This run uses the ASAP7 PDK with modified .lib files. The gates' delay, capacitance and power values were changed, so the results differ from those of the original ASAP7. The other PDK files (.lef, .gds, wire RC) are unchanged.

==> config.mk <==
export PLATFORM = asap7
export DESIGN_NAME = fetch_sequencer
export DESIGN_NICKNAME = d
export VERILOG_FILES = /design/src/rtl/fetch_sequencer.sv
export SDC_FILE = /design/constraint.sdc
export NUM_CORES = 1
export LEC_CHECK = 0
export BC_NLDM_LIB_FILES = /design/modified/asap7sc7p5t_AO_RVT_FF_nldm_211120.lib /design/modified/asap7sc7p5t_INVBUF_RVT_FF_nldm_220122.lib /design/modified/asap7sc7p5t_OA_RVT_FF_nldm_211120.lib /design/modified/asap7sc7p5t_SIMPLE_RVT_FF_nldm_211120.lib /design/modified/asap7sc7p5t_SEQ_RVT_FF_nldm_220123.lib
export BUFFER_PORTS_ARGS = -buffer_cell BUFx2_ASAP7_75t_R
export CORE_ASPECT_RATIO = 1.5
export CORE_MARGIN = 1
export CORE_UTILIZATION = 54
export CORNER = BC
export CTS_CLUSTER_SIZE = 25
export DETAILED_ROUTE_END_ITERATION = 7
export PLACE_DENSITY = 0.95
export RECOVER_POWER = 100
export SETUP_SLACK_MARGIN = 5.0
export SLEW_MARGIN = 10
export SYNTH_ARGS = -nofsm -noshare
export SYNTH_HDL_FRONTEND = slang
export SYNTH_SLANG_ARGS = --single-unit
==> constraint.sdc <==
# times in ps, capacitances in fF
create_clock -name CLK -period 826 [get_ports CLK]
set_input_delay 82.6 -clock CLK [delete_from_list [all_inputs] [get_ports CLK]]
set_output_delay 82.6 -clock CLK [all_outputs]
set_load 1 [all_outputs]
==> src/rtl/fetch_sequencer.sv <==
// +----------------------------------------------------------------------+
// | Module      : fetch_sequencer                                        |
// | Description : Program-level controller for the PC/InstROM fetch      |
// |               unit. Launches a resident program on a host request,   |
// |               passes decode branches through, freezes on stall or    |
// |               halt instruction, and counts executed fetch cycles.    |
// | Options     : FETCH_SEQ_WATCHDOG_EN adds a RUN-cycle watchdog with   |
// |               parameter WDOG_LIMIT and output port timeout.          |
// | Revision    : 1.0 - initial release                                  |
// +----------------------------------------------------------------------+
`default_nettype none

module fetch_sequencer #(
   parameter int          NUM_PROGS   = 4,
   parameter logic [7:0]  LAUNCH_BASE = 8'd0,
   parameter logic [8:0]  HALT_INSTR  = 9'h1FF,
   parameter int          CNT_W       = 16,
`ifdef FETCH_SEQ_WATCHDOG_EN
   parameter int          WDOG_LIMIT  = 1023,
`endif
   localparam int         SEL_W       = (NUM_PROGS > 1) ? $clog2(NUM_PROGS) : 1
) (
   input  logic             CLK,
   input  logic             RST_n,
   input  logic             req,
   input  logic [SEL_W-1:0] prog_sel,
   input  logic             stall,
   input  logic [8:0]       instr_in,
   input  logic             branch_taken,
   input  logic [7:0]       branch_target,
   output logic             start,
   output logic             Halt,
   output logic             Branch,
   output logic [7:0]       Target,
   output logic             busy,
   output logic             done,
`ifdef FETCH_SEQ_WATCHDOG_EN
   output logic             timeout,
`endif
   output logic [CNT_W-1:0] cycle_count
);

   typedef enum logic [1:0] {
      IDLE   = 2'd0,
      LAUNCH = 2'd1,
      RUN    = 2'd2,
      DONE   = 2'd3
   } state_t;

   localparam logic [CNT_W-1:0] CNT_ONE = {{(CNT_W-1){1'b0}}, 1'b1};
   localparam logic [CNT_W-1:0] CNT_MAX = {CNT_W{1'b1}};

   state_t           state;
   state_t           next_state;
   logic [SEL_W-1:0] sel_q;
   logic [31:0]      sel_ext;
   logic             sel_valid;
   logic             accept;
   logic             count_en;
   logic             is_halt;
`ifdef FETCH_SEQ_WATCHDOG_EN
   logic [31:0]      wd_cnt;
   logic             wd_fire;
`endif

   // Out-of-range selections are compared in 32 bits and fall back to program 0
   assign sel_ext   = 32'(prog_sel);
   assign sel_valid = (sel_ext < 32'(NUM_PROGS));
   assign is_halt   = (instr_in == HALT_INSTR);
   assign busy      = (state != IDLE);
   assign done      = (state == DONE);

   // State register
   always_ff @(posedge CLK or negedge RST_n) begin
      if (!RST_n) begin
         state <= IDLE;
      end else begin
         state <= next_state;
      end
   end

   // Next-state and fetch-unit control decode; RUN controls follow inputs directly
   always_comb begin
      next_state = state;
      start      = 1'b0;
      Halt       = 1'b0;
      Branch     = 1'b0;
      Target     = 8'd0;
      accept     = 1'b0;
      count_en   = 1'b0;
`ifdef FETCH_SEQ_WATCHDOG_EN
      wd_fire    = 1'b0;
`endif
      case (state)
         IDLE: begin
            start = 1'b1;
            if (req) begin
               accept     = 1'b1;
               next_state = LAUNCH;
            end
         end
         LAUNCH: begin
            if (sel_q != '0) begin
               Branch = 1'b1;
               Target = LAUNCH_BASE + 8'(sel_q) - 8'd1;
            end
            next_state = RUN;
         end
         RUN: begin
            if (is_halt) begin
               Halt       = 1'b1;
               count_en   = 1'b1;
               next_state = DONE;
            end else if (stall) begin
               Halt = 1'b1;
            end else begin
               Branch   = branch_taken;
               Target   = branch_taken ? branch_target : 8'd0;
               count_en = 1'b1;
            end
`ifdef FETCH_SEQ_WATCHDOG_EN
            // A halt arriving on the limit cycle is a normal completion
            if (!is_halt && (wd_cnt == 32'(WDOG_LIMIT - 1))) begin
               wd_fire    = 1'b1;
               next_state = DONE;
            end
`endif
         end
         DONE: begin
            Halt = 1'b1;
            if (!req) begin
               next_state = IDLE;
            end
         end
         default: begin
            next_state = IDLE;
         end
      endcase
   end

   // Program select latch and saturating fetch-cycle counter
   always_ff @(posedge CLK or negedge RST_n) begin
      if (!RST_n) begin
         sel_q       <= '0;
         cycle_count <= '0;
      end else begin
         if (accept) begin
            sel_q       <= sel_valid ? prog_sel : '0;
            cycle_count <= '0;
         end else if (count_en && (cycle_count != CNT_MAX)) begin
            cycle_count <= cycle_count + CNT_ONE;
         end
      end
   end

`ifdef FETCH_SEQ_WATCHDOG_EN
   // Consecutive RUN-cycle watchdog; timeout drops together with done
   always_ff @(posedge CLK or negedge RST_n) begin
      if (!RST_n) begin
         wd_cnt  <= '0;
         timeout <= 1'b0;
      end else begin
         if (state == LAUNCH) begin
            wd_cnt <= '0;
         end else if (state == RUN) begin
            wd_cnt <= wd_cnt + 32'd1;
         end
         if (wd_fire) begin
            timeout <= 1'b1;
         end else if ((state == DONE) && !req) begin
            timeout <= 1'b0;
         end
      end
   end
`endif

endmodule

`default_nettype wire

==> asap7_excerpts/config.mk <==
# Some lines of asap7/config.mk
# A value set with ?= is a default, which the design's own settings replace.
export DONT_USE_CELLS          = *x1p*_ASAP7* *xp*_ASAP7*
export DONT_USE_CELLS          += SDF* ICG*
export IO_PLACER_H             ?= M4
export IO_PLACER_V             ?= M5
export MIN_ROUTING_LAYER       ?= M2
export MIN_CLK_ROUTING_LAYER   ?= M4
export MAX_ROUTING_LAYER       ?= M7
==> asap7_excerpts/tech.lef <==
# Some lines of asap7/lef/asap7_tech_1x_201209.lef
LAYER M1
  TYPE ROUTING ;
  DIRECTION VERTICAL ;
  PITCH 0.036 ;
  WIDTH 0.018 ;
END M1
LAYER M2
  TYPE ROUTING ;
  DIRECTION HORIZONTAL ;
  WIDTH 0.018 ;
  PITCH 0.045 0.036 ;
END M2
LAYER M3
  TYPE ROUTING ;
  DIRECTION VERTICAL ;
  PITCH 0.036 ;
  WIDTH 0.018 ;
END M3
LAYER M4
  TYPE ROUTING ;
  DIRECTION HORIZONTAL ;
  PITCH 0.048 ;
  WIDTH 0.024 ;
END M4
LAYER M5
  TYPE ROUTING ;
  DIRECTION VERTICAL ;
  PITCH 0.048 ;
  WIDTH 0.024 ;
END M5
LAYER M6
  TYPE ROUTING ;
  DIRECTION HORIZONTAL ;
  PITCH 0.064 ;
  WIDTH 0.032 ;
END M6
LAYER M7
  TYPE ROUTING ;
  DIRECTION VERTICAL ;
  PITCH 0.064 ;
  WIDTH 0.032 ;
  TYPE ROUTING ;
  DIRECTION VERTICAL ;
END M7
# Some lines of asap7/lef/asap7sc7p5t_28_R_1x_220121a.lef
SITE asap7sc7p5t
  CLASS CORE ;
  SIZE 0.054 BY 0.270 ;
END asap7sc7p5t
==> asap7_excerpts/setRC.tcl <==
# Some lines of asap7/setRC.tcl
# kohm/um and fF/um, for estimates until the routed wires are extracted.
set_layer_rc -layer M2 -resistance 4.62311E-02 -capacitance 1.84542E-01
set_layer_rc -layer M3 -resistance 3.63251E-02 -capacitance 1.53955E-01
set_layer_rc -layer M4 -resistance 2.03083E-02 -capacitance 1.89434E-01
set_layer_rc -layer M5 -resistance 1.93005E-02 -capacitance 1.71593E-01
set_layer_rc -layer M6 -resistance 1.18619E-02 -capacitance 1.76146E-01
set_layer_rc -layer M7 -resistance 1.25311E-02 -capacitance 1.47030E-01
set_wire_rc -signal -resistance 3.23151E-02 -capacitance 1.73323E-01
set_wire_rc -clock -resistance 5.13971E-02 -capacitance 1.44549E-01
==> asap7_excerpts/modified/cells.lib <==
/* Modified .lib (not the original ASAP7 values) */
/* Excerpt of the modified library that the flow read. Cells: for some kinds of gate, the type with
   the most total area after synthesis of the first run. It also covers part of the worst setup path
   after layout of the first run. Some of that path's arcs have their delay table, with only the
   index points near the path's slews and loads. Where several tables fit an arc's edges, the
   slowest sets its delay; tables that set no delay on this path are left out. Further tables are
   examples, with their first few index points only. All files have the units and conditions of the
   first. Other cells, attributes and tables are omitted. */
/* /design/modified/asap7sc7p5t_AO_RVT_FF_nldm_211120.lib (modified) */
library (asap7sc7p5t_AO_RVT_FF_nldm_211120) {
  delay_model : table_lookup;
  capacitive_load_unit (1,ff);
  leakage_power_unit : "1pW";
  time_unit : "1ps";
  voltage_unit : "1V";
  nom_voltage : 0.77;
  lu_table_template (delay_template_7x7_x1) {
    variable_1 : input_net_transition;
    variable_2 : total_output_net_capacitance;
  }
  power_lut_template (power_template_7x7_x1) {
    variable_1 : input_transition_time;
    variable_2 : total_output_net_capacitance;
  }
  cell (AO21x1_ASAP7_75t_R) {
    area : 0.08748;
    leakage_power () {
      value : 55.7703;
    }
    pin (Y) {
      direction : output;
      function : "(A1 * A2) + (B)";
      max_capacitance : 46.08;
      internal_power () {
        related_pin : "B";
        when : "(!A1 * !A2)";
        rise_power (power_template_7x7_x1) {
          index_1 ("5, 10, 20");
          index_2 ("0.72, 1.44");
          values ( \
            "0.0896854, 0.0939046", \
            "0.085379, 0.0888509", \
            "0.0828576, 0.0860047" \
          );
        }
      }
    }
    pin (A1) {
      direction : input;
      capacitance : 0.731609;
      rise_capacitance : 0.731609;
      fall_capacitance : 0.721684;
    }
    pin (A2) {
      direction : input;
      capacitance : 0.748324;
      rise_capacitance : 0.748324;
      fall_capacitance : 0.748121;
    }
    pin (B) {
      direction : input;
      capacitance : 0.748666;
      rise_capacitance : 0.739645;
      fall_capacitance : 0.748666;
    }
  }
  cell (AO32x1_ASAP7_75t_R) {
    area : 0.11664;
    pin (Y) {
      direction : output;
      function : "(A1 * A2 * A3) + (B1 * B2)";
      max_capacitance : 46.08;
      timing () {
        related_pin : "B1";
        timing_sense : positive_unate;
        timing_type : combinational;
        when : "(A1 * A2 * !A3 * B2)";
        cell_fall (delay_template_7x7_x1) {
          index_1 ("40, 80");
          index_2 ("0.72, 1.44, 2.88");
          values ( \
            "60.3651, 65.2301, 73.2481", \
            "75.4144, 80.6163, 89.0586" \
          );
        }
      }
    }
    pin (A1) {
      direction : input;
      capacitance : 0.656001;
      rise_capacitance : 0.650219;
      fall_capacitance : 0.656001;
    }
    pin (A2) {
      direction : input;
      capacitance : 0.55429;
      rise_capacitance : 0.55429;
      fall_capacitance : 0.550338;
    }
    pin (A3) {
      direction : input;
      capacitance : 0.610589;
      rise_capacitance : 0.610589;
      fall_capacitance : 0.606322;
    }
    pin (B1) {
      direction : input;
      capacitance : 0.573373;
      rise_capacitance : 0.572488;
      fall_capacitance : 0.573373;
    }
    pin (B2) {
      direction : input;
      capacitance : 0.522845;
      rise_capacitance : 0.522845;
      fall_capacitance : 0.516787;
    }
  }
}
/* /design/modified/asap7sc7p5t_INVBUF_RVT_FF_nldm_220122.lib (modified) */
library (asap7sc7p5t_INVBUF_RVT_FF_nldm_211120) {
  lu_table_template (delay_template_7x7_x1) {
    variable_1 : input_net_transition;
    variable_2 : total_output_net_capacitance;
  }
  cell (BUFx2_ASAP7_75t_R) {
    area : 0.0729;
    leakage_power () {
      value : 84.3692;
    }
    pin (Y) {
      direction : output;
      function : "A";
      max_capacitance : 92.16;
      timing () {
        related_pin : "A";
        timing_sense : positive_unate;
        timing_type : combinational;
        cell_rise (delay_template_7x7_x1) {
          index_1 ("5, 10, 20");
          index_2 ("1.44, 2.88");
          values ( \
            "17.1962, 20.2954", \
            "19.2625, 22.3537", \
            "22.9243, 25.9963" \
          );
        }
        cell_fall (delay_template_7x7_x1) {
          index_1 ("10, 20, 40");
          index_2 ("1.44, 2.88");
          values ( \
            "20.1442, 23.1084", \
            "24.3325, 27.3084", \
            "30.7036, 33.8528" \
          );
        }
      }
    }
    pin (A) {
      direction : input;
      capacitance : 0.536649;
      rise_capacitance : 0.536649;
      fall_capacitance : 0.536337;
    }
  }
  cell (INVx1_ASAP7_75t_R) {
    area : 0.04374;
    leakage_power () {
      value : 39.1394;
    }
    pin (Y) {
      direction : output;
      function : "!A";
      max_capacitance : 46.08;
      timing () {
        related_pin : "A";
        timing_sense : negative_unate;
        timing_type : combinational;
        cell_rise (delay_template_7x7_x1) {
          index_1 ("5, 10");
          index_2 ("0.72, 1.44");
          values ( \
            "5.92027, 8.17137", \
            "7.60503, 10.0883" \
          );
        }
      }
    }
    pin (A) {
      direction : input;
      capacitance : 0.813622;
      rise_capacitance : 0.813577;
      fall_capacitance : 0.813622;
    }
  }
}
/* /design/modified/asap7sc7p5t_OA_RVT_FF_nldm_211120.lib (modified) */
library (asap7sc7p5t_OA_RVT_FF_nldm_211120) {
  lu_table_template (delay_template_7x7_x1) {
    variable_1 : input_net_transition;
    variable_2 : total_output_net_capacitance;
  }
  cell (OAI21x1_ASAP7_75t_R) {
    area : 0.11664;
    leakage_power () {
      value : 75.0912;
    }
    pin (Y) {
      direction : output;
      function : "(!A1 * !A2) + (!B)";
      max_capacitance : 46.08;
      timing () {
        related_pin : "A1";
        timing_sense : negative_unate;
        timing_type : combinational;
        cell_rise (delay_template_7x7_x1) {
          index_1 ("5, 10");
          index_2 ("0.72, 1.44, 2.88");
          values ( \
            "8.69147, 10.8756, 15.1016", \
            "10.4077, 12.5576, 16.7964" \
          );
        }
      }
    }
    pin (A1) {
      direction : input;
      capacitance : 1.16486;
      rise_capacitance : 1.16486;
      fall_capacitance : 1.15142;
    }
    pin (A2) {
      direction : input;
      capacitance : 1.01418;
      rise_capacitance : 1.01295;
      fall_capacitance : 1.01418;
    }
    pin (B) {
      direction : input;
      capacitance : 1.29616;
      rise_capacitance : 1.29557;
      fall_capacitance : 1.29616;
    }
  }
}
/* /design/modified/asap7sc7p5t_SIMPLE_RVT_FF_nldm_211120.lib (modified) */
library (asap7sc7p5t_SIMPLE_RVT_FF_nldm_250407) {
  lu_table_template (delay_template_7x7) {
    variable_1 : input_net_transition;
    variable_2 : total_output_net_capacitance;
  }
  power_lut_template (power_template_7x7) {
    variable_1 : input_transition_time;
    variable_2 : total_output_net_capacitance;
  }
  cell (AND2x2_ASAP7_75t_R) {
    area : 0.08748;
    cell_leakage_power : 117.892;
    leakage_power () {
      value : 117.892;
    }
    pin (Y) {
      direction : output;
      function : "(A * B)";
      max_capacitance : 92.16;
      internal_power () {
        related_pin : "B";
        rise_power (power_template_7x7) {
          index_1 ("5, 10");
          index_2 ("1.44, 2.88, 5.76");
          values ( \
            "0.306061, 0.316282, 0.326119", \
            "0.301433, 0.310367, 0.3212" \
          );
        }
      }
    }
    pin (A) {
      direction : input;
      capacitance : 0.610769;
      rise_capacitance : 0.610769;
      fall_capacitance : 0.598575;
    }
    pin (B) {
      direction : input;
      capacitance : 0.623172;
      rise_capacitance : 0.62223;
      fall_capacitance : 0.623172;
    }
  }
  cell (AND3x1_ASAP7_75t_R) {
    area : 0.08748;
    pin (Y) {
      direction : output;
      function : "(A * B * C)";
      max_capacitance : 46.08;
      timing () {
        related_pin : "C";
        timing_sense : positive_unate;
        timing_type : combinational;
        cell_fall (delay_template_7x7) {
          index_1 ("5, 10, 20, 40, 80");
          index_2 ("1.44, 2.88, 5.76, 11.52, 23.04");
          values ( \
            "16.4514, 20.794, 29.1169, 45.5437, 78.3194", \
            "18.5161, 22.8678, 31.1935, 47.6335, 80.3975", \
            "22.0882, 26.4787, 34.8086, 51.2598, 84.0224", \
            "27.139, 31.6028, 40.0187, 56.5057, 89.2729", \
            "34.0845, 38.6502, 47.0808, 63.5863, 96.4302" \
          );
        }
      }
    }
    pin (A) {
      direction : input;
      capacitance : 0.705588;
      rise_capacitance : 0.704616;
      fall_capacitance : 0.705588;
    }
    pin (B) {
      direction : input;
      capacitance : 0.661443;
      rise_capacitance : 0.661443;
      fall_capacitance : 0.649378;
    }
    pin (C) {
      direction : input;
      capacitance : 0.69705;
      rise_capacitance : 0.69705;
      fall_capacitance : 0.684156;
    }
  }
  cell (AND4x1_ASAP7_75t_R) {
    area : 0.10206;
    pin (Y) {
      direction : output;
      function : "(A * B * C * D)";
      max_capacitance : 46.08;
      timing () {
        related_pin : "D";
        timing_sense : positive_unate;
        timing_type : combinational;
        cell_rise (delay_template_7x7) {
          index_1 ("5, 10");
          index_2 ("2.88, 5.76");
          values ( \
            "36.002, 46.328", \
            "36.7253, 47.0552" \
          );
        }
      }
    }
    pin (A) {
      direction : input;
      capacitance : 0.710197;
      rise_capacitance : 0.708899;
      fall_capacitance : 0.710197;
    }
    pin (B) {
      direction : input;
      capacitance : 0.662968;
      rise_capacitance : 0.662968;
      fall_capacitance : 0.651581;
    }
    pin (C) {
      direction : input;
      capacitance : 0.66108;
      rise_capacitance : 0.66108;
      fall_capacitance : 0.648683;
    }
    pin (D) {
      direction : input;
      capacitance : 0.68046;
      rise_capacitance : 0.68046;
      fall_capacitance : 0.667276;
    }
  }
  cell (NAND2x1_ASAP7_75t_R) {
    area : 0.08748;
    cell_leakage_power : 84.7064;
    leakage_power () {
      value : 84.7064;
    }
    pin (Y) {
      direction : output;
      function : "(!A) + (!B)";
      max_capacitance : 46.08;
    }
    pin (A) {
      direction : input;
      capacitance : 1.11135;
      rise_capacitance : 1.11135;
      fall_capacitance : 1.07667;
    }
    pin (B) {
      direction : input;
      capacitance : 1.11297;
      rise_capacitance : 1.11131;
      fall_capacitance : 1.11297;
    }
  }
  cell (NAND3x2_ASAP7_75t_R) {
    area : 0.2916;
    pin (Y) {
      direction : output;
      function : "(!A) + (!B) + (!C)";
      max_capacitance : 92.16;
      timing () {
        related_pin : "B";
        timing_sense : negative_unate;
        timing_type : combinational;
        cell_fall (delay_template_7x7) {
          index_1 ("20, 40");
          index_2 ("2.88, 5.76");
          values ( \
            "12.3225, 16.2075", \
            "14.5569, 19.2715" \
          );
        }
      }
    }
    pin (A) {
      direction : input;
      capacitance : 2.97783;
      rise_capacitance : 2.96739;
      fall_capacitance : 2.97783;
    }
    pin (B) {
      direction : input;
      capacitance : 2.90557;
      rise_capacitance : 2.90557;
      fall_capacitance : 2.81311;
    }
    pin (C) {
      direction : input;
      capacitance : 2.69582;
      rise_capacitance : 2.69582;
      fall_capacitance : 2.59563;
    }
  }
  cell (NOR2x1_ASAP7_75t_R) {
    area : 0.08748;
    cell_leakage_power : 33.9459;
    leakage_power () {
      value : 33.9459;
    }
    pin (Y) {
      direction : output;
      function : "(!A * !B)";
      max_capacitance : 46.08;
      timing () {
        related_pin : "A";
        timing_sense : negative_unate;
        timing_type : combinational;
        cell_rise (delay_template_7x7) {
          index_1 ("5, 10, 20");
          index_2 ("0.72, 1.44");
          values ( \
            "11.4636, 14.6553", \
            "13.5227, 16.8162", \
            "16.1755, 20.1023" \
          );
        }
      }
    }
    pin (A) {
      direction : input;
      capacitance : 1.38359;
      rise_capacitance : 1.33699;
      fall_capacitance : 1.38359;
    }
    pin (B) {
      direction : input;
      capacitance : 1.40232;
      rise_capacitance : 1.40232;
      fall_capacitance : 1.39983;
    }
  }
  cell (OR4x1_ASAP7_75t_R) {
    area : 0.10206;
    cell_leakage_power : 99.0206;
    leakage_power () {
      value : 99.0206;
    }
    pin (Y) {
      direction : output;
      function : "(A) + (B) + (C) + (D)";
      max_capacitance : 46.08;
      timing () {
        related_pin : "A";
        timing_sense : positive_unate;
        timing_type : combinational;
        cell_rise (delay_template_7x7) {
          index_1 ("5, 10, 20");
          index_2 ("0.72, 1.44");
          values ( \
            "10.4719, 12.634", \
            "11.9681, 14.1329", \
            "14.0306, 16.2386" \
          );
        }
      }
    }
    pin (A) {
      direction : input;
      capacitance : 0.702915;
      rise_capacitance : 0.702915;
      fall_capacitance : 0.701257;
    }
    pin (B) {
      direction : input;
      capacitance : 0.6566;
      rise_capacitance : 0.644294;
      fall_capacitance : 0.6566;
    }
    pin (C) {
      direction : input;
      capacitance : 0.655197;
      rise_capacitance : 0.641643;
      fall_capacitance : 0.655197;
    }
    pin (D) {
      direction : input;
      capacitance : 0.674574;
      rise_capacitance : 0.659837;
      fall_capacitance : 0.674574;
    }
  }
  cell (TIEHIx1_ASAP7_75t_R) {
    area : 0.04374;
    cell_leakage_power : 0.700525;
    leakage_power () {
      value : 0.700525;
    }
    pin (H) {
      direction : output;
      function : "1";
    }
  }
  cell (XNOR2x2_ASAP7_75t_R) {
    area : 0.16038;
    cell_leakage_power : 154.365;
    leakage_power () {
      value : 154.365;
    }
    pin (Y) {
      direction : output;
      function : "(A * B) + (!A * !B)";
      max_capacitance : 92.16;
      timing () {
        related_pin : "A";
        timing_sense : non_unate;
        timing_type : combinational;
        cell_rise (delay_template_7x7) {
          index_1 ("5, 10, 20");
          index_2 ("1.44, 2.88, 5.76");
          values ( \
            "25.2971, 28.0633, 33.0297", \
            "26.7067, 29.4795, 34.4408", \
            "29.1737, 31.943, 36.9172" \
          );
        }
      }
    }
    pin (A) {
      direction : input;
      capacitance : 1.10388;
      rise_capacitance : 1.09735;
      fall_capacitance : 1.10388;
    }
    pin (B) {
      direction : input;
      capacitance : 1.03463;
      rise_capacitance : 1.03463;
      fall_capacitance : 0.936581;
    }
  }
}
/* /design/modified/asap7sc7p5t_SEQ_RVT_FF_nldm_220123.lib (modified) */
library (asap7sc7p5t_SEQ_RVT_FF_nldm_220123) {
  lu_table_template (delay_template_7x7) {
    variable_1 : input_net_transition;
    variable_2 : total_output_net_capacitance;
  }
  power_lut_template (passive_power_template_7x1) {
    variable_1 : input_transition_time;
  }
  cell (DFFASRHQNx1_ASAP7_75t_R) {
    area : 0.37908;
    leakage_power () {
      value : 217.365;
    }
    pin (QN) {
      direction : output;
      function : "IQN";
      max_capacitance : 46.08;
      timing () {
        related_pin : "CLK";
        timing_sense : non_unate;
        timing_type : rising_edge;
        cell_rise (delay_template_7x7) {
          index_1 ("5, 10, 20");
          index_2 ("0.72, 1.44");
          values ( \
            "44.7021, 48.9757", \
            "46.5354, 50.8212", \
            "49.8118, 54.0981" \
          );
        }
      }
    }
    pin (CLK) {
      direction : input;
      capacitance : 0.467931;
      rise_capacitance : 0.467931;
      fall_capacitance : 0.467751;
      internal_power () {
        when : "(!D * !RESETN * !SETN * !QN)";
        rise_power (passive_power_template_7x1) {
          index_1 ("5, 10");
          values ( \
            "0.22746, 0.224169" \
          );
        }
      }
    }
    pin (D) {
      direction : input;
      capacitance : 0.579789;
      rise_capacitance : 0.579789;
      fall_capacitance : 0.577075;
    }
    pin (RESETN) {
      direction : input;
      capacitance : 0.746705;
      rise_capacitance : 0.746705;
      fall_capacitance : 0.744282;
    }
    pin (SETN) {
      direction : input;
      capacitance : 1.08295;
      rise_capacitance : 1.08076;
      fall_capacitance : 1.08295;
    }
    ff (IQN,IQNN) {
      clear : "!SETN";
      clocked_on : "CLK";
      next_state : "!D";
      preset : "!RESETN";
    }
  }
}
The following results are with the modified .lib, not the original.
======== Use of the excerpt's cells after synthesis of the first run ========
cells by type
  cell                           number  area of all instances (um^2)
  DFFASRHQNx1                    20      7.582
  AND2x2                         13      1.137
  AND3x1                         12      1.050
  AO21x1                         12      1.050
  NOR2x1                         12      1.050
  INVx1                          23      1.006
  OR4x1                          6       0.612
  NAND2x1                        6       0.525
  AO32x1                         4       0.467
  OAI21x1                        3       0.350
  XNOR2x2                        2       0.321
  AND4x1                         3       0.306
  NAND3x2                        1       0.292
  BUFx2                          3       0.219
  TIEHIx1                        1       0.044
  types not in the excerpt (11)  20      2.697
  all cells                      141     18.706

======== Worst setup path after layout of the first run, arc by arc ========
With extracted wires. A load is pins plus wire; the timer also models wire resistance, so a delay can differ from the table's value at that load.
launch
  path type ............................... input to output
  input arrival ........................... 82.6 ps
arcs
  cell     arc      transitions   input wire delay (ps)  input transition (ps)  fanout  load capacitance (fF)  arc delay (ps)  output arrival (ps)
  BUFx2    A to Y   rise to rise  0.1                    0.2                    1       0.73                   13.7            96.3
  AND4x1   D to Y   rise to rise  0.1                    7.3                    1       3.13                   37.1            133.4
  NAND3x2  B to Y   rise to fall  0.3                    30.6                   5       4.95                   16.5            150.2
  AND3x1   C to Y   fall to fall  0.4                    22.5                   2       2.33                   25.4            176.0
  AND3x1   C to Y   fall to fall  0.2                    18.5                   9       6.47                   35.9            212.1
  AO32x1   B1 to Y  fall to fall  0.8                    44.1                   1       0.66                   61.5            274.4
  BUFx2    A to Y   fall to fall  0.1                    17.5                   1       1.16                   22.7            297.1
end of the path
  arrival ................................. 297.2 ps
  data required time ...................... 743.4 ps
  slack ................................... 446.2 ps

The following results are with the modified .lib, not the original.
==> results.py, run 1 <==
metrics = {
    "critical_path": {
        "crit_path_start_kind": "input pin",
        "crit_type": "input pin to output port",
        "critPathArrivalTime_ps": 297,
        "endpoint_kind": "output port",
        "crit-reg2reg-launch": "cycle_count[0]$_DFFE_PN0P_",
        "crit_path_cell_trace": "BUFx2, AND4x1, NAND3x2, AND3x1, AND3x1, AO32x1, BUFx2",
        "critPathMaxFanout": 9,
        "crit_path_top_delay_cell": "AO32x1",
        "cp_slowest_stage_delay_ps": 61,
        "startpoint": "instr_in[5]",
        "reg2reg_depth": 6,
        "required_ps": 743,
    },
    "grt": {
        "grt_pass1_wl_um": 651,
        "grtUsageTotal_pct": 8.03,
        "gr-total-overflow": 0,
        "grt_max_degree": 22,
        "grt_pass1_vias": 1505,
    },
    "floorplanning": {
        "io_pins": 53,
        "die_area_um2": 62.7,
        "die_y_um": 9.21,
        "placementRows": 26,
        "core_um2": 33.4,
        "initial_core_util_pct": 56.1,
        "die_w_um": 6.81,
    },
    "final_layout": {
        "nFillCells": 181,
        "area_growth_pct": 32.4,
        "drive_gt1_share_pct": 37.0,
        "num_antenna_cells": 0,
        "final_nets": 236,
    },
    "routing": {
        "post_drt_wl_per_cell_um": 1.49,
        "vias": 1532,
        "detail-route-antenna-nets": 0,
        "totalWireLength_um": 393,
        "dr.pass1.iters": 4,
        "routed_via_density": 5.83,
        "drt_iter0_drc": 57,
        "drc": 0,
    },
    "clock_network": {
        "holdBufCountCts": 0,
        "postCtsSetupBuffers": 0,
        "cts_tree": "built",
        "numCtsBuffers": 3,
        "htreeDepth": 1,
        "clkLatencyLatePin_ps": 45,
        "clkTransAtPathRegs_ps": 31,
        "cts_buffer_depth": 2,
        "cts_resized": 0,
        "clock_sinks": 20,
        "cts_root_buf": "BUFx2",
    },
    "place": {
        "gp_congestion": 0.523,
        "dpl.hpwl_um": 328,
        "port-buffer-count": 52,
    },
    "power": {
        "leakage_uw": 0.0124,
        "ir_worst_vdd_mv": 2.38,
        "p_per_area_nw_per_um2": 4620,
        "totalPowerFinal_uw": 114,
    },
    "synth": {
        "synthesis.area_um2": 18.7,
        "synth_cell_types": 26,
        "synth_area_leader_cell": "DFFASRHQNx1",
        "netlist_instances": 141,
        "synth_area_leaders": "DFFASRHQNx1 41%, AND2x2 6.1%, AND3x1 5.6%",
        "yosysTopAreaCellShare_pct": 40.5,
        "synth_seq_area_share_pct": 40.5,
        "syn_area_per_cell_um2": 0.133,
        "yosys_warnings": 1,
        "synth_ff_type": "DFFASRHQNx1",
        "async_flop_share_pct": 100,
        "synth-seq-cells": 20,
    },
    "sta": {
        "timing.slew.headroom_pct": 74.9,
        "fin_worst_skew_ps": 3.04,
        "final-setup-viol-count": 0,
        "hold_violations": 0,
        "fin_tns_setup_ps": 0,
        "grt_setup_unrepaired": "no",
        "timing.fmax_mhz": 2630,
        "fin_crit_ps": 380,
        "worst_pin_slew_ps": 80.4,
        "slew_violations": 0,
        "fin_crit_sh_pct": 46.0,
    },
    "run": {
        "maxCapViolCount": 0,
    },
    "min_path": {
        "hp-class": "input pin to asynchronous set/reset pin",
    },
    "outcome": {
        "outcome": "finished clean",
    },
}
-- cells in the final DEF, fill, tap and decap left out, types with 2 or more instances in the layout --
master	n
BUFx2	56
INVx1	23
DFFASRHQNx1	20
TIEHIx1	20
AND2x2	13
AND3x1	12
NOR2x1	12
AO21x1	12
AO221x1	7
NAND2x1	6
OR4x1	6
AO32x1	4
AND4x1	3
OAI21x1	3
XNOR2x2	2
AOI21x1	2
OA211x2	2
-- through the flow --
stage	util, %	instances	hold slack [ps]	instance area [µm²]	setup slack [ps]
final	74.3	263	40.5	24.8	446
after CTS	74.3	263	41.5	24.8	446
after global placement	73.1	259	51.5	24.4	450
after detailed placement	73.1	259	52.6	24.4	447
after global routing	74.3	263	39.8	24.8	439
after floorplan	-	160	50.2	19.5	492
-- state kept, by name (all words and copies together) (netlist names) --
name / flops
state: 2
sel_q: 2
cycle_count: 16
-- final timing paths --
| check | endpoint | slack (ps) |
|---|---|---|
| worst max-delay path | Target[0] | 446 |
| worst min-delay path | cycle_count[2]$_DFFE_PN0P_ | 41 |
| worst max register to register | cycle_count[10]$_DFFE_PN0P_ | 454 |
| worst min register to register | cycle_count[15]$_DFFE_PN0P_ | 53 |
| max in group asynchronous | state[0]$_DFFE_PN0P_ | 765 |
| min in group CLK | cycle_count[15]$_DFFE_PN0P_ | 53 |
-- cell usage after synthesis (3+ instances only) --
| cell | n |
|---|---|
| OR4x1 | 6 |
| NAND2x1 | 6 |
| AO221x1 | 7 |
| DFFASRHQNx1 | 20 |
| AND3x1 | 12 |
| AND2x2 | 13 |
| NOR2x1 | 12 |
| AO21x1 | 12 |
| BUFx2 | 3 |
| OAI21x1 | 3 |
| AND4x1 | 3 |
| INVx1 | 23 |
| AO32x1 | 4 |
-- critical path: cells and delay by family --
kind                   cells  cell delay [ps]
and+or+nand+nor            4              115
AOI/OAI and AO/OA          1               61
buffers and inverters      2               36
-- area by class of cell --
class / count / area, µm² / share of cell area, %
Tie cell: 20 / 0.875 / 3.53
Clock buffer: 4 / 0.394 / 1.59
Inverter: 23 / 1.01 / 4.06
Timing Repair Buffer: 53 / 3.86 / 15.6
Multi-Input combinational cell: 91 / 9.54 / 38.5
Tap cell: 52 / 1.52 / 6.12
Sequential cell: 20 / 7.58 / 30.6
-- cells by family after synthesis --
family                 after synthesis  synth area share, %
XOR/XNOR                             2                 1.71
AND/OR/NAND/NOR                     57                 29.7
buffers and inverters               29                 8.26
other                                1                0.234
flip-flops                          20                 40.5
AO/OA/AOI/OAI                       32                 19.6
-- report_power, final --
part	total, µW	internal, µW	switching, µW	leakage (µW)
Combinational	57.4	21.7	35.6	0.00968
Clock	17.5	6.96	10.5	0.000274
Sequential	39.5	26.7	12.7	0.00241
Total	114	55.4	58.9	0.0124
-- per-layer routing --
layer	track usage, %	wire length (µm)
M2	15.3	109
M7	0	0
M3	17.1	221
M6	0	0
M5	3.19	21
M4	3.32	40
(Power assumes the default switching activity.)
==> run 2, diff against run 1 <==
--- a/config.mk
+++ b/config.mk
@@ -5,15 +5,16 @@
 export SDC_FILE = /design/constraint.sdc
 export NUM_CORES = 1
 export LEC_CHECK = 0
+export ABC_AREA = 1
 export BC_NLDM_LIB_FILES = /design/modified/asap7sc7p5t_AO_RVT_FF_nldm_211120.lib /design/modified/asap7sc7p5t_INVBUF_RVT_FF_nldm_220122.lib /design/modified/asap7sc7p5t_OA_RVT_FF_nldm_211120.lib /design/modified/asap7sc7p5t_SIMPLE_RVT_FF_nldm_211120.lib /design/modified/asap7sc7p5t_SEQ_RVT_FF_nldm_220123.lib
 export BUFFER_PORTS_ARGS = -buffer_cell BUFx2_ASAP7_75t_R
 export CORE_ASPECT_RATIO = 1.5
 export CORE_MARGIN = 1
-export CORE_UTILIZATION = 54
+export CORE_UTILIZATION = 53
 export CORNER = BC
 export CTS_CLUSTER_SIZE = 25
 export DETAILED_ROUTE_END_ITERATION = 7
-export PLACE_DENSITY = 0.95
+export PLACE_DENSITY = 0.93
 export RECOVER_POWER = 100
 export SETUP_SLACK_MARGIN = 5.0
 export SLEW_MARGIN = 10
==> constraint.sdc (replaced) <==
# times in ps, capacitances in fF
create_clock -name CLK -period 390 [get_ports CLK]
set_input_delay 39 -clock CLK [delete_from_list [all_inputs] [get_ports CLK]]
set_output_delay 39 -clock CLK [all_outputs]
set_load 1 [all_outputs]
The following results are with the modified .lib, not the original.
==> results.py, run 2 <==
metrics = {
    "outcome": {
        "outcome": "finished clean",
    },
    "critical_path": {
        "crit_path_top_delay_cell": "DFFASRHQNx1",
        "cp_slowest_stage_delay_ps": 77,
        "required_ps": 351,
        "crit_type": "flop to output port",
        "crit_path_start_kind": "flop",
        "cp_num_buf_inv": 4,
        "critPathArrivalTime_ps": 271,
        "endpoint_kind": "output port",
        "startpoint": "state[1]$_DFFE_PN0P_",
        "crit_path_cell_trace": "INVx1, NAND2x1, INVx1, NAND2x1, OR2x2, OR2x2, INVx1, BUFx2",
        "cpLargestDelayFamily": "simple AND/OR/NAND/NOR gates",
        "path_common_cell": "INVx1",
        "crit-reg2reg-launch": "cycle_count[2]$_DFFE_PN0P_",
        "critPathMaxFanout": 9,
    },
    "power": {
        "ir_worst_vdd_mv": 4.27,
        "p_per_area_nw_per_um2": 12000,
        "leakage_uw": 0.0181,
    },
    "synth": {
        "yosysMostFrequentCell": "INVx1",
        "yosys_warnings": 1,
        "synth_ff_type": "DFFASRHQNx1",
        "synth_cell_types": 25,
        "synthesis.area_um2": 23.7,
        "synth_area_leader_cell": "DFFASRHQNx1",
        "async_flop_share_pct": 100,
        "yosysTopAreaCellShare_pct": 31.9,
        "synth-seq-cells": 20,
        "syn_area_per_cell_um2": 0.121,
        "netlist_instances": 196,
        "synth_seq_area_share_pct": 31.9,
        "synth_area_leaders": "DFFASRHQNx1 32%, OAI21x1 13%, INVx1 8.3%",
        "synthTopCellsByCount": "45 x INVx1, 27 x OAI21x1, 21 x NAND2x1",
    },
    "final_layout": {
        "num_antenna_cells": 0,
        "area_growth_pct": 23.8,
        "final_nets": 287,
        "final_common_cell": "BUFx2",
        "finish.instance_area_um2": 29.4,
        "largest_register_ffs": 16,
        "top_regs": "cycle_count: 16 flops, sel_q: 2 flops, state: 2 flops",
        "layout_common_cells": "56 x BUFx2, 46 x INVx1, 27 x OAI21x1",
        "top_register": "cycle_count",
        "fin_cells": 322,
        "drive_gt1_share_pct": 38.2,
    },
    "sta": {
        "hold_violations": 0,
        "worst_pin_slew_ps": 128,
        "timing.slew.headroom_pct": 60.0,
        "fin_worst_skew_ps": 3.23,
        "fin_tns_setup_ps": 0,
        "grt_setup_unrepaired": "no",
        "timing.fmax_mhz": 3220,
        "fin_crit_ps": 310,
        "slew_violations": 0,
        "final-setup-viol-count": 0,
        "layout_setup_ws_ps": 79.8,
        "fin_crit_sh_pct": 79.5,
    },
    "floorplanning": {
        "io_pins": 53,
        "die_w_um": 7.46,
        "core_um2": 43.7,
        "die_area_um2": 76.1,
        "die_y_um": 10.2,
        "placementRows": 30,
        "initial_core_util_pct": 54.3,
    },
    "min_path": {
        "hp-start": "prog_sel[1]",
        "hp-class": "input pin to flop",
    },
    "routing": {
        "drc": 0,
        "totalWireLength_um": 431,
        "post_drt_wl_per_cell_um": 1.34,
        "drt_iter0_drc": 41,
        "m4WireLength_um": 45,
        "vias": 1702,
        "dr.pass1.iters": 2,
        "detail-route-antenna-nets": 0,
        "routed_via_density": 5.29,
        "m2_length_um": 143,
        "dr_wl_m3_um": 226,
        "maxUsedRoutingLayer": "M5",
    },
    "clock_network": {
        "numCtsBuffers": 3,
        "cts_tree": "built",
        "clock_sinks": 20,
        "htreeDepth": 1,
        "clkLatencyLatePin_ps": 47,
        "cts_root_buf": "BUFx2",
        "clkTransAtPathRegs_ps": 32,
        "cts_buffer_depth": 2,
    },
    "place": {
        "dpl_worst_slack_ps": 105,
        "gp_congestion": 0.522,
        "dpl_cell_area_um2": 29.0,
        "placed_cells": 317,
        "dpl.hpwl_um": 361,
        "port-buffer-count": 52,
    },
    "grt": {
        "grt_pass1_wl_um": 740,
        "gr-total-overflow": 0,
        "grt_max_degree": 21,
        "grt_pass1_vias": 1771,
        "grtUsageTotal_pct": 7.40,
    },
    "run": {
        "maxCapViolCount": 0,
    },
}
[run 2: cell types whose count changed in the layout (fill, tap and decap cells not counted), sizes merged, moves of 10 or more]
| cell | delta |
|---|---|
| INV | +25 |
| OAI21 | +24 |
| NAND2 | +27 |
| AND3 | -10 |
| OR2 | +17 |
| AND2 | -10 |
[run 2: kinds of logic after synthesis]
family                    count (synthesis)  share of synthesized area, %
AOI/OAI and AO/OA                        32                          15.2
other                                     1                         0.184
and+or+nand+nor                          77                          33.5
DFF                                      20                          31.9
xor gates and xnor gates                  8                          5.41
buffers and inverters                    58                          13.8
[run 2: final cells by class]
cell class,instances,area [µm²]
clock buffer,4,0.394
fill,224,14.3
timing repair buffer,53,3.86
tie,20,0.875
multi-input combinational,117,12.7
tap,60,1.75
sequential,20,7.58
inverter,48,2.19
[run 2: path summary, 6_finish.rpt]
| kind | endpoint | slack (ps) | depth (start not counted) |
|---|---|---|---|
| min | sel_q[1]$_DFFE_PN0P_ | 6 | 2 |
| min in group asynchronous | cycle_count[3]$_DFFE_PN0P_ | 12 | 2 |
| max in group asynchronous | sel_q[1]$_DFFE_PN0P_ | 357 | 2 |
| max reg2reg | cycle_count[11]$_DFFE_PN0P_ | 96 | 6 |
| max | Target[7] | 80 | 8 |
| min reg2reg | cycle_count[4]$_DFFE_PN0P_ | 50 | 1 |
[run 2: power breakdown]
part | internal [µW] | switching, µW | total (µW)
Clock | 14.7 | 23.5 | 38.2
Combinational | 74.6 | 125 | 200
Sequential | 67.8 | 46.9 | 115
Total | 157 | 196 | 353
[run 2: per-layer routing]
metal	vias up	GRT usage, %
M1	702	-
M2	890	13.1
M3	94	16.7
M4	16	3.25
M5	0	2.84
M6	0	0
M7	-	0
[run 2: timing repair]
| action | 4_1_cts | 5_1_grt |
|---|---|---|
| endpoints found under the hold margin | 20 | 0 |
| setup buffers | 0 | 0 |
| gates resized for setup | 0 | 0 |
| hold buffers | 1 | 0 |
| endpoints found under the setup margin | 0 | 0 |
[run 2: through the flow]
step	hold WS, ps	power [µW]	util (%)
final	6.28	353	67.2
after global routing	4.47	370	67.2
after CTS	5.50	357	67.4
after detailed placement	49.4	319	66.4
after global placement	49.4	315	66.4
after floorplan	18.5	282	-
==> run 3, diff against run 2 <==
--- a/config.mk
+++ b/config.mk
@@ -5,16 +5,16 @@
 export SDC_FILE = /design/constraint.sdc
 export NUM_CORES = 1
 export LEC_CHECK = 0
-export ABC_AREA = 1
+export ABC_AREA = 0
 export BC_NLDM_LIB_FILES = /design/modified/asap7sc7p5t_AO_RVT_FF_nldm_211120.lib /design/modified/asap7sc7p5t_INVBUF_RVT_FF_nldm_220122.lib /design/modified/asap7sc7p5t_OA_RVT_FF_nldm_211120.lib /design/modified/asap7sc7p5t_SIMPLE_RVT_FF_nldm_211120.lib /design/modified/asap7sc7p5t_SEQ_RVT_FF_nldm_220123.lib
 export BUFFER_PORTS_ARGS = -buffer_cell BUFx2_ASAP7_75t_R
 export CORE_ASPECT_RATIO = 1.5
 export CORE_MARGIN = 1
-export CORE_UTILIZATION = 53
+export CORE_UTILIZATION = 50
 export CORNER = BC
 export CTS_CLUSTER_SIZE = 25
 export DETAILED_ROUTE_END_ITERATION = 7
-export PLACE_DENSITY = 0.93
+export PLACE_DENSITY = 0.92
 export RECOVER_POWER = 100
 export SETUP_SLACK_MARGIN = 5.0
 export SLEW_MARGIN = 10
==> constraint.sdc (replaced) <==
# times in ps, capacitances in fF
create_clock -name CLK -period 290 [get_ports CLK]
set_input_delay 29 -clock CLK [delete_from_list [all_inputs] [get_ports CLK]]
set_output_delay 29 -clock CLK [all_outputs]
set_load 1 [all_outputs]
The following results are with the modified .lib, not the original.
==> results.py, run 3 (synthesis results as in run 1) <==
metrics = {
    "outcome": {
        "outcome": "finished clean",
    },
    "critical_path": {
        "critPathMaxFanout": 5,
        "required_ps": 331,
        "cp_num_buf_inv": 2,
        "cp_slowest_stage_delay_ps": 56,
        "critPathArrivalTime_ps": 324,
        "endpoint_kind": "flop",
        "crit_type": "flop to flop",
        "crit_path_cell_trace": "OR5x1, NOR3x2, AOI221x1, BUFx3, BUFx10, AND4x1, AO221x1",
        "cpLargestDelayFamily": "simple AND/OR/NAND/NOR gates",
        "crit_path_start_kind": "flop",
        "crit_path_top_delay_cell": "DFFASRHQNx1",
    },
    "grt": {
        "grt_pass1_vias": 1648,
        "gr-total-overflow": 0,
        "grtUsageTotal_pct": 8.20,
        "grt_max_degree": 21,
        "grt_pass1_wl_um": 707,
    },
    "sta": {
        "worst_pin_slew_ps": 81.8,
        "fin_crit_ps": 283,
        "timing.fmax_mhz": 3540,
        "grt_setup_unrepaired": "yes",
        "hold_violations": 0,
        "slew_violations": 0,
        "final-setup-viol-count": 0,
        "layout_setup_ws_ps": 7.33,
        "fin_worst_skew_ps": 3.73,
        "timing.slew.headroom_pct": 74.4,
        "fin_crit_sh_pct": 97.5,
    },
    "routing": {
        "drc": 0,
        "vias": 1679,
        "m4WireLength_um": 66,
        "post_drt_wl_per_cell_um": 1.56,
        "drt_iter0_drc": 40,
        "totalWireLength_um": 450,
        "m2_length_um": 125,
        "detail-route-antenna-nets": 0,
        "routed_via_density": 5.81,
        "dr_wl_m3_um": 241,
        "dr.pass1.iters": 4,
    },
    "power": {
        "p_per_area_nw_per_um2": 13100,
        "ir_worst_vdd_mv": 5.03,
        "leakage_uw": 0.0145,
    },
    "clock_network": {
        "cts_buffer_depth": 2,
        "clock_sinks": 20,
        "clkTransAtPathRegs_ps": 30,
        "numCtsBuffers": 3,
        "cts_root_buf": "BUFx2",
        "clkLatencyLatePin_ps": 46,
        "cts_tree": "built",
        "htreeDepth": 1,
    },
    "final_layout": {
        "nFillCells": 204,
        "top_regs": "cycle_count: 16 flops, sel_q: 2 flops, state: 2 flops",
        "area_growth_pct": 43.6,
        "final_nets": 261,
        "regArea_um2": 7.58,
        "layout_common_cells": "71 x BUFx2, 23 x INVx1, 20 x DFFASRHQNx1, 20 x TIEHIx1",
        "num_antenna_cells": 0,
        "largest_register_ffs": 16,
        "multi_input_area_um2": 9.61,
        "final_common_cell": "BUFx2",
        "drive_gt1_share_pct": 43.8,
        "final_util_pct": 74.2,
        "top_register": "cycle_count",
    },
    "place": {
        "port-buffer-count": 52,
        "gp_congestion": 0.532,
        "dpl.hpwl_um": 370,
        "dpl_worst_slack_ps": 9.00,
    },
    "floorplanning": {
        "initial_core_util_pct": 51.6,
        "die_area_um2": 66.4,
        "core_um2": 36.2,
        "io_pins": 53,
        "placementRows": 27,
        "die_w_um": 6.99,
        "die_y_um": 9.49,
    },
    "min_path": {
        "hp-class": "input pin to asynchronous set/reset pin",
    },
    "run": {
        "maxCapViolCount": 0,
    },
}
==> run 3: changes by cell type in the layout (fill, tap and decap cells not counted), sizes merged, moves of 17 or more <==
| cell | before | now |
|---|---|---|
| INV | 48 | 23 |
| OAI21 | 27 | 3 |
| NAND2 | 33 | 6 |
| BUF | 57 | 81 |
| OR2 | 18 | 1 |
==> run 3: through the flow <==
stage               cells  hold slack [ps]  area [µm²]  power [µW]  TNS [ps]
global placement      280             41.3        26.2         302         0
floorplan             160             8.55        19.6         235     -43.7
global route          289             2.64        26.9         367         0
CTS                   284             4.95        26.5         343         0
finish                289             3.36        26.9         351         0
detailed placement    280             41.9        26.2         305         0
==> run 3: path summary, 6_finish.rpt <==
| path | startpoint | endpoint | slack, ps | cells past startpoint |
|---|---|---|---|---|
| max reg2reg | cycle_count[1]$_DFFE_PN0P_ | cycle_count[8]$_DFFE_PN0P_ | 7 | 7 |
| min | RST_n | cycle_count[5]$_DFFE_PN0P_ | 3 | 2 |
| min reg2reg | cycle_count[15]$_DFFE_PN0P_ | cycle_count[15]$_DFFE_PN0P_ | 53 | 1 |
| max | cycle_count[1]$_DFFE_PN0P_ | cycle_count[8]$_DFFE_PN0P_ | 7 | 7 |
| min in group CLK | req | state[1]$_DFFE_PN0P_ | 8 | 3 |
| max in group asynchronous | RST_n | cycle_count[10]$_DFFE_PN0P_ | 265 | 2 |
==> run 3: layer usage <==
layer | global-route usage [%] | part of all wire, % | up-vias
M5 | 3.16 | 3.8 | 0
M4 | 5.40 | 15 | 25
M1 | - | - | 653
M3 | 18.2 | 54 | 119
M6 | 0 | 0 | 0
M2 | 13.1 | 28 | 882
M7 | 0 | 0 | -
==> run 3: cell type report <==
type,instances,share of cell area (%)
sequential,20,28.2
timing repair buffer,78,22.3
tie,20,3.26
multi-input combinational,91,35.8
inverter,23,3.75
tap,54,5.86
clock buffer,3,0.814
==> run 3: report_power, final <==
group          switching, µW  internal [µW]
Combinational            133           87.4
Sequential              16.5           76.0
Clock                   29.0           9.43
Total                    178            173
==> run 3: timing repair <==
action / 4_1_cts / 5_1_grt
hold endpoints to repair: 20 / 0
setup endpoints to repair: 0 / 7
hold buffers: 1 / 0
gates resized for setup: 0 / 3
setup buffers: 0 / 3
